## config.mk

```make
export PLATFORM = ihp-sg13g2
export DESIGN_NAME = sat_counter
export DESIGN_NICKNAME = d
export VERILOG_FILES = /design/src/rtl/mod_count_checker_sat_counter.sv
export SDC_FILE = /design/constraint.sdc
export NUM_CORES = 1
export LEC_CHECK = 0
export ABC_AREA = 1
export BUFFER_PORTS_ARGS = -buffer_cell sg13g2_buf_2
export CORE_AREA = 30 30 93 96
export CTS_BUF_LIST = sg13g2_buf_4
export DETAILED_ROUTE_END_ITERATION = 10
export DIE_AREA = 0 0 123 126
export MAX_ROUTING_LAYER = Metal4
export PLACE_DENSITY_LB_ADDON = 0.25
export SETUP_SLACK_MARGIN = 0.3
export SYNTH_ARGS = -nofsm -noshare
export SYNTH_HDL_FRONTEND = slang
export SYNTH_SLANG_ARGS = --single-unit
```

## constraint.sdc

```tcl
create_clock -name clk -period 3.1 [get_ports clk]
set_input_delay 0.62 -clock clk [delete_from_list [all_inputs] [get_ports clk]]
set_output_delay 0.62 -clock clk [all_outputs]
set_load 0.02 [all_outputs]
```

## src/rtl/mod_count_checker_sat_counter.sv

```systemverilog
`default_nettype none
// ============================================================================
//  Module      : sat_counter
//  Description : Saturating up-counter with synchronous clear. When clear
//                and increment coincide, the clear is applied first and the
//                increment then counts, giving 1.
//  Revision    : 1.0 - initial release
// ============================================================================
module sat_counter #(
    parameter int WIDTH = 8
) (
    input  logic             clk,
    input  logic             rst,
    input  logic             inc,
    input  logic             clr,
    output logic [WIDTH-1:0] count
);

    localparam logic [WIDTH-1:0] c_max = '1;
    localparam logic [WIDTH-1:0] c_one = WIDTH'(1);

    logic [WIDTH-1:0] count_d;
    logic [WIDTH-1:0] count_q;

    // Next count: clear has priority, then saturating increment.
    always_comb begin
        count_d = count_q;
        if (clr) begin
            count_d = inc ? c_one : '0;
        end else if (inc && (count_q != c_max)) begin
            count_d = count_q + c_one;
        end
    end

    // Count register.
    always_ff @(posedge clk) begin
        if (rst) begin
            count_q <= '0;
        end else begin
            count_q <= count_d;
        end
    end

    assign count = count_q;

endmodule : sat_counter
`default_nettype wire

```

## Word level (Yosys, flattened, before mapping)

Cells that the tools add are included.

| cells by class | value |
|---|---|
| add/subtract/negate cells | 1 |
| multiply operators | 0 |
| div/mod/pow operators | 0 |
| order comparisons | 0 |
| equality and inequality tests | 1 |
| shift-type cells | 0 |
| muxes and demuxes | 3 |
| bitwise logic cells | 0 |
| reductions and logical operators | 2 |

Operators with widths:

| kind | number |
|---|---|
| $mux W8 | 2 |
| $add A8 B1 Y8 const B | 1 |
| $ne A8 B8 Y1 const B | 1 |
| $reduce_bool A2 Y1 | 1 |
| $logic_and A1 B1 Y1 | 1 |
| $mux W1 | 1 |

| storage, ports and cells | value |
|---|---|
| register bits after elaboration | 8 |
| bits in latches | 0 |
| bits in writable memories | 0 |
| memory bits (read-only) | 0 |
| input bits | 4 |
| output and inout port bits | 8 |
| word-level logic and storage cells | 8 |
| memories kept | 0 |

## Depth between registers and ports, before layout

Gate-level depths: netlist (run 1).

| depth | value |
|---|---|
| depth after elaboration | 4 |
| depth in mapped cells | 7 |
| mapped depth without buffers | 7 |

## Least setup slack after synthesis (run 1)

No wires, ideal clock.

| timing | value |
|---|---|
| path kind | register -> register |
| start | register count_q[0] (netlist: count[0]) |
| end | register count_q[2] (netlist: count[2]) |
| library setup time | 0.119 ns |
| arrival time | 0.993 ns |
| data required time | 2.981 ns |
| path slack | 1.988 ns |
| stages on the path, launching flop included | 8 |
| buffers on the path | 0 |
| period minus slack after synthesis | 1.112 ns |
| cells stage by stage | dfrbpq_1 > nand3_1 > nor3_2 > nand4_1 > nand2_2 > nand2_2 > nand2_2 > nor2b_2 |

| between the ends | value |
|---|---|
| cells in the longest elaborated chain, start to end | 3 |
| elaborated cells between the ends (all ways) | 6 |
| those cells by class | add/sub (1); eq/ne (1); mux (2); reduce/logical (2) |

RTL lines:

| item | RTL line | source |
|---|---|---|
| from (decl) | 23 | `logic [WIDTH-1:0] count_q;` |
| from (signal assigned) | 40 | `count_q <= count_d;` |
| $add A8 B1 Y8 or $ne A8 B8 Y1 (tied branches) | 31, 30 |  |
| $mux W8 or $logic_and A1 B1 Y1 (tied branches) | 30 | `end else if (inc && (count_q != c_max)) begin` |
| $mux W8 or $reduce_bool A2 Y1 (tied branches) | n/a |  |

Parallel ways exist; a longest one is shown, timed or not. The select of a mux whose other input is x is not followed.
A chain may end at the register's enable or synchronous reset.

## Worst setup path in the final report (run 1)

Same ends and word-level chain as after synthesis.

==> results of run 1 <==
[synthesized netlist by cell type]
| cell | n |
|---|---|
| nand2_2 | 3 |
| nor3_1 | 1 |
| nor2b_2 | 1 |
| nand3_1 | 5 |
| or2_2 | 1 |
| dfrbpq_1 | 8 |
| inv_1 | 12 |
| a21oi_1 | 7 |
| nand4_1 | 1 |
| nand2_1 | 9 |
| nor3_2 | 1 |
| nand2b_1 | 1 |
| nor2_1 | 3 |
| tiehi | 1 |
| o21ai_1 | 5 |
[worst register-to-register path, delay by kind of cell (launching register included)]
family / cells / stage delay [ns]
and+or+nand+nor: 7 / 0.85
DFF: 1 / 0.23
[worst paths after layout]
| path | from | end |
|---|---|---|
| setup / recovery | count[0] | count[2] |
| hold / removal | count[6] | count[6] |
| setup reg to reg | count[0] | count[2] |
| hold reg to reg | count[6] | count[6] |
[per-layer routing]
layer	wire length, um	GRT usage (%)	vias to the layer above	part of all wire [%]
Metal5	0	-	-	0
Metal4	4	0	0	0.25
Metal3	669	2.431	2	42
Metal2	904	4.123	148	57
Metal1	-	-	230	-
[stage by stage]
step	total power (uW)	instance area, um^2	setup slack [ns]	util [%]	std cells
after floorplan	155.4	858.2	1.988	-	66
after global placement	161.5	958.0	1.882	23.89	77
after detailed placement	161.4	958.0	1.862	23.89	77
after CTS	222.2	1002	1.891	24.98	80
after global routing	228.6	1002	1.755	24.98	80
final	218.7	1002	1.916	24.98	80
[area by class of cell]
cell class	count	area share, %
multi-input cells	38	34.24
inverters	12	6.522
clock buffers	3	4.348
flip-flops and latches	8	39.13
tie cells	8	5.797
repair buffers	11	9.964
[where the power goes]
| group | switching, uW | total (uW) | internal [uW] |
|---|---|---|---|
| registers | 1.63 | 144 | 142 |
| logic | 9.36 | 15.6 | 6.25 |
| clock network | 23.6 | 59.2 | 35.4 |
| total | 34.6 | 219 | 184 |
[placed cells by master, fill, tap and decap left out]
cell,Yosys,routed
a21oi_1,7,7
buf_2,0,11
buf_4,0,3
dfrbpq_1,8,8
inv_1,12,12
nand2_1,9,9
nand2_2,3,3
nand2b_1,1,1
nand3_1,5,5
nand4_1,1,1
nor2_1,3,3
nor2b_2,1,1
nor3_1,1,1
nor3_2,1,1
o21ai_1,5,5
or2_2,1,1
tiehi,1,8
[logic make-up (layout without fill, tap and decap cells)]
family | after synthesis | count (layout) | synth area share, %
buf+inv | 12 | 26 | 8.090
flops | 8 | 8 | 48.54
compound gates | 12 | 12 | 13.48
other cells | 1 | 8 | 0.8989
simple gates | 26 | 26 | 28.99
==> results by group, run 1 <==
Run status
  • Status: complete, no violations

Synthesis
  • Area share of the leading cell type in the synthesized netlist: 48.54%
  • Synth top area cells: dfrbpq_1 49%, inv_1 8.1%, nand2_1 8.1%
  • Synthesized instance count: 59
  • Mean area per synthesized cell: 13.68 um^2
  • Count of different cell masters after synthesis: 15
  • Mapped cell area: 807.4 um^2
  • Total number of yosys warnings: 1
  • Largest area contributor in the netlist: dfrbpq_1
  • Sequential fraction of the synthesis area: 48.54%
  • Total of flip-flops plus latches after synthesis: 8

STA
  • Final critical-path required period: approximately 1.2 ns
  • Final critical-path share of the clock period: 38.20%
  • Unrepaired setup endpoints after global routing: false
  • Max-slew violations: 0
  • Clock Skew: 0.003153 ns
  • Max Clock Freq: 844.4 MHz
  • Number of endpoints with negative hold slack in the final report: 0
  • Max-fanout violation count: 0
  • Total setup violations reported at the end of the flow: 0
  • Worst slew margin relative to its limit: around nine tenths
  • Hold_ws: 0.3236 ns
  • Final-layout setup total negative slack: 0 ns
  • Worst Tran Pin Value: 0.2086 ns

Run
  • # Max-Cap Violations: 0

Power
  • Leakage power of the design: 0.1886 uW
  • Pwr Density: 218.4 mW/mm^2
  • VDD IR-drop max: 0.001193 V

Floorplan
  • Width of the chip: around 120 um
  • Core box area: 0.004010 mm^2
  • Inserted tap cell count: 0
  • DIE HEIGHT: 126 um
  • Number of core rows: 17
  • Starting utilization of the core area: 20.14%
  • I/O pin total: 12
  • Area of the die: about 0.015 mm^2

Clock tree
  • Count of clock tree sinks: 8
  • Library cell used as clock root buffer: buf_4
  • Clock latency of the later-clocked register in the worst-skew pair: 0.16 ns
  • Number of post-CTS setup repair buffers: 0
  • Number of clock buffers inserted by TritonCTS: 3
  • TritonCTS clock tree: done
  • Clock transition time at the flip-flop clock pins of the worst setup and hold paths: 0.04 ns
  • Number of buffers inserted by hold repair at cts: 0
  • Bufs on Longest Clock Path: 2
  • Number of levels in the clock H-tree: 1
  • PostCTS Resize Cnt: 0

Setup path
  • Register-to-register setup slack: 1.92 ns
  • Required time of the critical path: 3.15 ns
  • CP peak stage delay: about 0.23 ns
  • Critical-path cell list: nand3_1 -> nor3_2 -> nand4_1 -> nand2_2 -> nand2_2 -> nand2_2 -> nor2b_2
  • Critical Path Most Common Cell: nand2_2
  • Total buffers and inverters traversed by the critical path: 0
  • Top fanout value on the critical path: 7
  • Type of element capturing the critical path: flop
  • Arrival time at the worst endpoint: 1.23 ns
  • Count of cells along the worst register-to-register path: 7
  • Worst setup path category: flop to flop
  • Levels on crit path: 7
  • Critical path's top delay family: simple AND/OR/NAND/NOR gates
  • Launching element type of the critical path: flop
  • Slowest stage cell, crit path: dfrbpq_1

Layout
  • Fraction of layout instances using a drive strength above 1: 25.00%
  • Largest register FFs: 8
  • Multi-input gate area in the final layout: 342.9 um^2
  • Fin nets: 86
  • Area taken by flip-flops and latches: a little under 400 um^2
  • Synthesis-to-finish area growth: 24.05%
  • Filler cells: around 290
  • Antenna Diode Count: 0

GRT
  • Wire length of the first global-routing pass: 2548 um
  • Largest net degree at the start of global routing: 8
  • Global route overflow: 0
  • Initial antenna violation count: 0
  • All-layer global routing usage: under 10%
  • Vias in the first global route: 435

Route
  • Post-detailed-route DRC marker count: 0
  • Average detailed-routed wire length per instance: 19.73 um
  • Number of iterations in the first detailed-routing pass: 4
  • Drt total wl: 1578 um
  • DR vias/cell: approximately 4.8
  • Starting DRT DRC Count: 12
  • Total number of vias: 380
  • Number of routed nets with antenna violations: 0

Place
  • Routability congestion estimate: roughly 0.6
  • Final HPWL DP: 1297 um
  • Number of buffers added on ports: 11

Hold path
  • Hold Path Stages: 2
  • Type of the tightest min-delay check: flop to flop
Note: power is estimated with default switching activity, not from simulation.
==> run 2: changes to the inputs <==
clock period = 1 ns   (was 3.1 ns; I/O delays follow)
==> results by group, run 2 (same netlist as run 1, synthesis figures left out) <==
STA
  • Number of endpoints with negative hold slack in the final report: 0
  • Hold_ws: around 0.17 ns
  • Max-fanout violation count: 0
  • Total setup violations reported at the end of the flow: 4
  • Final-layout setup total negative slack: -0.03297 ns
  • Final critical-path share of the clock period: 101.7%
  • Clock Skew: ~0.00036 ns
  • Max Clock Freq: 983.3 MHz
  • Worst slew margin relative to its limit: about nine tenths
  • Unrepaired setup endpoints after global routing: true
  • Final critical-path required period: slightly above 1 ns
  • Setup slack of the critical path after layout: -0.01698 ns
  • Worst Tran Pin Value: 0.2164 ns
  • Max-slew violations: 0

Setup path
  • Worst setup path category: flop to flop
  • Type of element capturing the critical path: flop
  • Register-to-register setup slack: -0.02 ns
  • Required time of the critical path: 1.05 ns
  • Top fanout value on the critical path: 7
  • Reg-to-reg startpoint: count[0]
  • Critical R2R Capture: count[2]
  • Count of cells along the worst register-to-register path: 7
  • Launching element type of the critical path: flop
  • Arrival time at the worst endpoint: 1.07 ns

Hold path
  • Type of the tightest min-delay check: input port to flop
  • Startpoint of the worst hold path: rst
  • Hold Path Stages: 2
  • Endpoint of the worst hold path: count[0]

Route
  • Starting DRT DRC Count: 23
  • Average detailed-routed wire length per instance: 18.71 um
  • DR vias/cell: ~4.7
  • Post-detailed-route DRC marker count: 0
  • Number of iterations in the first detailed-routing pass: 2
  • Drt total wl: 1852 um
  • Number of routed nets with antenna violations: 0
  • Total number of vias: about 460

Power
  • Pwr Density: between 500 and 600 mW/mm^2
  • VDD IR-drop max: about 0.0025 V
  • Leakage power of the design: 0.1740 uW

GRT
  • Largest net degree at the start of global routing: 8
  • Initial antenna violation count: 0
  • Wire length of the first global-routing pass: 2880 um
  • Vias in the first global route: 500
  • Global route overflow: 0
  • All-layer global routing usage: 2.443%

Run status
  • Violations in the final reports: negative setup slack
  • Status: finished with violations

Place
  • Number of buffers added on ports: 11
  • Routability congestion estimate: 0.5962
  • Final HPWL DP: 1362 um

Clock tree
  • Clock latency of the later-clocked register in the worst-skew pair: between 0.15 and 0.2 ns
  • TritonCTS clock tree: done
  • Library cell used as clock root buffer: buf_4
  • Number of clock buffers inserted by TritonCTS: 3
  • Number of levels in the clock H-tree: 1
  • Bufs on Longest Clock Path: 2
  • Count of clock tree sinks: 8
  • Clock transition time at the flip-flop clock pins of the worst setup and hold paths: 0.04 ns

Layout
  • Synthesis-to-finish area growth: 63.82%
  • Fin nets: around 100
  • Fraction of layout instances using a drive strength above 1: 35.35%
  • Largest register FFs: 8
  • Commonest non-fill, non-tap cell in the layout: inv_1
  • Antenna Diode Count: 0
  • Most frequent cells in the layout: 12 x inv_1, 11 x buf_1, 9 x buf_2

Floorplan
  • Area of the die: ~0.015 mm^2
  • Number of core rows: 17
  • Width of the chip: 123 um
  • Inserted tap cell count: 0
  • Starting utilization of the core area: roughly a fifth
  • DIE HEIGHT: 126 um
  • I/O pin total: 12
  • Core box area: between 0.004 and 0.005 mm^2

Run
  • # Max-Cap Violations: 0
run 2: power breakdown:
group          total [uW]  internal, uW  switching, uW
Clock                 196           113           82.6
Sequential            445           443           1.98
Combinational        95.3          54.1           41.2
run 2: area by class of cell:
class	count	area, um^2
Clock buffer	3	43.55
Multi-Input combinational cell	38	352.0
Timing Repair Buffer	29	395.5
Clock inverter	1	5.443
Tie cell	8	58.06
Sequential cell	8	401.0
Fill cell	286	2687
Inverter	12	67.13
run 2: worst max-delay path: stages, from the launching register on:
cell,delay [ns]
dfrbpq_2,0.19
nand3_1,0.13
nor3_2,0.12
nand4_1,0.13
nand2_2,0.08
nand2_2,0.12
nand2_2,0.05
nor2b_2,0.09
run 2: how the worst max path moves through the flow:
| stage | slack (ns) | startpoint | cells after the start | end |
|---|---|---|---|---|
| final | -0.02 | count[0] | 7 | count[2] |
| after global placement | -0.04 | count[0] | 7 | count[2] |
| after detailed placement | -0.05 | count[0] | 7 | count[2] |
| after global routing | -0.11 | count[0] | 7 | count[2] |
| after CTS | -0.03 | count[2] | 7 | count[2] |
| after floorplan | -0.08 | count[0] | 7 | count[2] |
run 2: what timing repair did:
item	CTS	global route
hold endpoints to repair	0	0
resized for setup	15	4
setup buffers	6	5
pin swaps	4	3
hold buffers	0	0
setup endpoints to repair	14	12
run 2: metal layers:
| layer | routed length [um] | vias up | GRT usage [%] |
|---|---|---|---|
| Metal4 | 6 | 0 | 0 |
| Metal5 | 0 | - | - |
| Metal1 | - | 267 | - |
| Metal2 | 1023 | 192 | 4.123 |
| Metal3 | 822 | 2 | 3.017 |
run 2: metrics by stage:
stage / area, um^2 / power, uW / cells / setup slack (ns) / util (%)
finish: 1323 / 736.4 / 99 / -0.01698 / 32.99
global route: 1323 / 767.7 / 99 / -0.1127 / 32.99
CTS: 1243 / 729.0 / 94 / -0.03281 / 31.00
detailed placement: 1018 / 507.0 / 84 / -0.04752 / 25.38
global placement: 1018 / 506.5 / 84 / -0.04283 / 25.38
floorplan: 863.7 / 484.3 / 66 / -0.08183 / -
==> run 3: changes to the inputs <==
CTS_BUF_LIST = sg13g2_buf_2   (was sg13g2_buf_4)
SKIP_LAST_GASP = 1   (was not set)
==> results by group, run 3 (same netlist as run 1, synthesis figures left out) <==
Clock tree
  • Clock latency of the later-clocked register in the worst-skew pair: roughly 0.16 ns
  • Clock transition time at the flip-flop clock pins of the worst setup and hold paths: approximately 0.06 ns
  • TritonCTS clock tree: done
  • Bufs on Longest Clock Path: 2
  • Number of buffers inserted by hold repair at cts: 0
  • Library cell used as clock root buffer: buf_2
  • Number of levels in the clock H-tree: 1
  • Number of clock buffers inserted by TritonCTS: 3
  • Count of clock tree sinks: 8

Route
  • Drt total wl: 1835 um
  • Average detailed-routed wire length per instance: 18.72 um
  • Post-detailed-route DRC marker count: 0
  • DR vias/cell: 4.806
  • Number of routed nets with antenna violations: 0
  • Number of iterations in the first detailed-routing pass: 2
  • Starting DRT DRC Count: 26
  • Metal2 Routed Length: 1009 um
  • Total number of vias: ~470
  • Uppermost signal routing layer after detailed routing: Metal4
  • Detailed-routed wire length on Metal3: about 800 um
  • Detail Route Metal4 WL: 22 um

STA
  • Final-layout setup total negative slack: -0.1006 ns
  • Total setup violations reported at the end of the flow: 7
  • Number of endpoints with negative hold slack in the final report: 0
  • Setup slack of the critical path after layout: -0.02834 ns
  • Clock Skew: 0.002509 ns
  • Max Clock Freq: 972.4 MHz
  • Worst slew margin relative to its limit: roughly nine tenths
  • Final critical-path required period: 1.028 ns
  • Unrepaired setup endpoints after global routing: true
  • Max-fanout violation count: 0
  • Final critical-path share of the clock period: 102.8%
  • Max-slew violations: 0
  • Worst Tran Pin Value: 0.2141 ns

Layout
  • Most frequent cells in the layout: 14 x buf_2, 11 x inv_1, 10 x buf_1
  • Synthesis-to-finish area growth: 59.55%
  • Multi-input gate area in the final layout: 352.0 um^2
  • Area taken by flip-flops and latches: 401.0 um^2
  • Fraction of layout instances using a drive strength above 1: between 30% and 40%
  • Fin nets: 103
  • Largest register FFs: 8
  • Final Cell Area: around 0.0013 mm^2
  • Count of non-filler cells in the finished layout: 98
  • Commonest non-fill, non-tap cell in the layout: buf_2
  • Antenna Diode Count: 0
  • Filler cells: slightly below 300

Hold path
  • Type of the tightest min-delay check: input port to flop
  • Hold Path Stages: 2

Run status
  • Violations in the final reports: negative setup slack
  • Status: finished with violations

GRT
  • All-layer global routing usage: 2.380%
  • Vias in the first global route: 497
  • Global route overflow: 0
  • Initial antenna violation count: 0
  • Largest net degree at the start of global routing: 8
  • Wire length of the first global-routing pass: 2829 um

Setup path
  • Top fanout value on the critical path: 7
  • Type of element capturing the critical path: flop
  • Levels on crit path: 7
  • Arrival time at the worst endpoint: 1.07 ns
  • Slowest stage cell, crit path: dfrbpq_2
  • Launching element type of the critical path: flop
  • Critical path's top delay family: simple AND/OR/NAND/NOR gates
  • Critical-path cell list: nand3_1 -> nor3_2 -> nand4_1 -> nand2_2 -> nand2_2 -> nand2_2 -> nor2b_2
  • Total buffers and inverters traversed by the critical path: 0
  • Required time of the critical path: 1.05 ns
  • Worst setup path category: flop to flop
  • CP peak stage delay: roughly 0.20 ns
  • Count of cells along the worst register-to-register path: 7
  • Critical Path Most Common Cell: nand2_2

Floorplan
  • Width of the chip: 123 um
  • DIE HEIGHT: 126 um
  • Starting utilization of the core area: about a fifth
  • Core box area: 0.004010 mm^2
  • Area of the die: 0.01550 mm^2
  • Number of core rows: 17
  • Inserted tap cell count: 0
  • I/O pin total: 12

Power
  • Power, Total: roughly 700 uW
  • Net switching power: 122.1 uW
  • Pwr Density: 540.5 mW/mm^2
  • Sequential Power Share: 63.7%
  • Internal Dissipation: 574.0 uW
  • Sw frac: 17.54%
  • Leakage power of the design: 0.1754 uW
  • Combinational power share: 13.8%
  • VDD IR-drop max: 0.002644 V
  • Clk pwr share: 22.6%

Place
  • Final HPWL DP: 1362 um
  • Cell Count Post-Placement: 84
  • Placed instance area: 0.001018 mm^2
  • Number of buffers added on ports: 11
  • Pre-CTS worst setup slack: -0.04752 ns
  • Routability congestion estimate: 0.5962

Run
  • # Max-Cap Violations: 0
[run 3: metal layers]
| layer | GRT usage (%) | up-vias |
|---|---|---|
| Metal1 | - | 266 |
| Metal2 | 3.914 | 201 |
| Metal3 | 3.017 | 4 |
| Metal4 | 0 | 0 |
| Metal5 | - | - |
[run 3: worst paths after layout]
| path | endpoint | start | slack (ns) |
|---|---|---|---|
| min reg2reg | count[6] | count[6] | 0.33 |
| max reg2reg | count[2] | count[0] | -0.03 |
| max | count[2] | count[0] | -0.03 |
| min | count[0] | rst | 0.17 |
[run 3: power by group through the flow]
stage               registers [uW]  clock network (uW)  logic [uW]
floorplan                      456                   0        28.1
global placement               450                   0        56.5
detailed placement             450                   0        56.8
CTS                            443                 165        81.0
global route                   442                 181         103
finish                         443                 157        95.8
[run 3: worst register-to-register path: stages (launching register included)]
cell      delay (ns)
dfrbpq_2        0.20
nand3_1         0.13
nor3_2          0.12
nand4_1         0.13
nand2_2         0.08
nand2_2         0.12
nand2_2         0.05
nor2b_2         0.09
[run 3: timing repair]
action | CTS | global route
endpoints found under the setup margin | 14 | 14
gates resized for setup | 12 | 7
pin swaps | 5 | 1
endpoints found under the hold margin | 0 | 0
gates cloned | 0 | 0
setup buffers | 6 | 4
[run 3: final cells by class]
cell class / instances / share of cell area (%)
sequential: 8 / 31.13
timing repair buffer: 28 / 29.01
multi-input combinational: 38 / 27.32
inverter: 12 / 5.211
tie: 8 / 4.507
clock buffer: 4 / 2.817
[run 3: per-stage QoR]
step                util, %  hold WS [ns]
floorplan                 -        0.2527
global placement      25.38        0.3115
detailed placement    25.38        0.3180
CTS                   29.55        0.1635
global route          32.13        0.1566
finish                32.13        0.1725
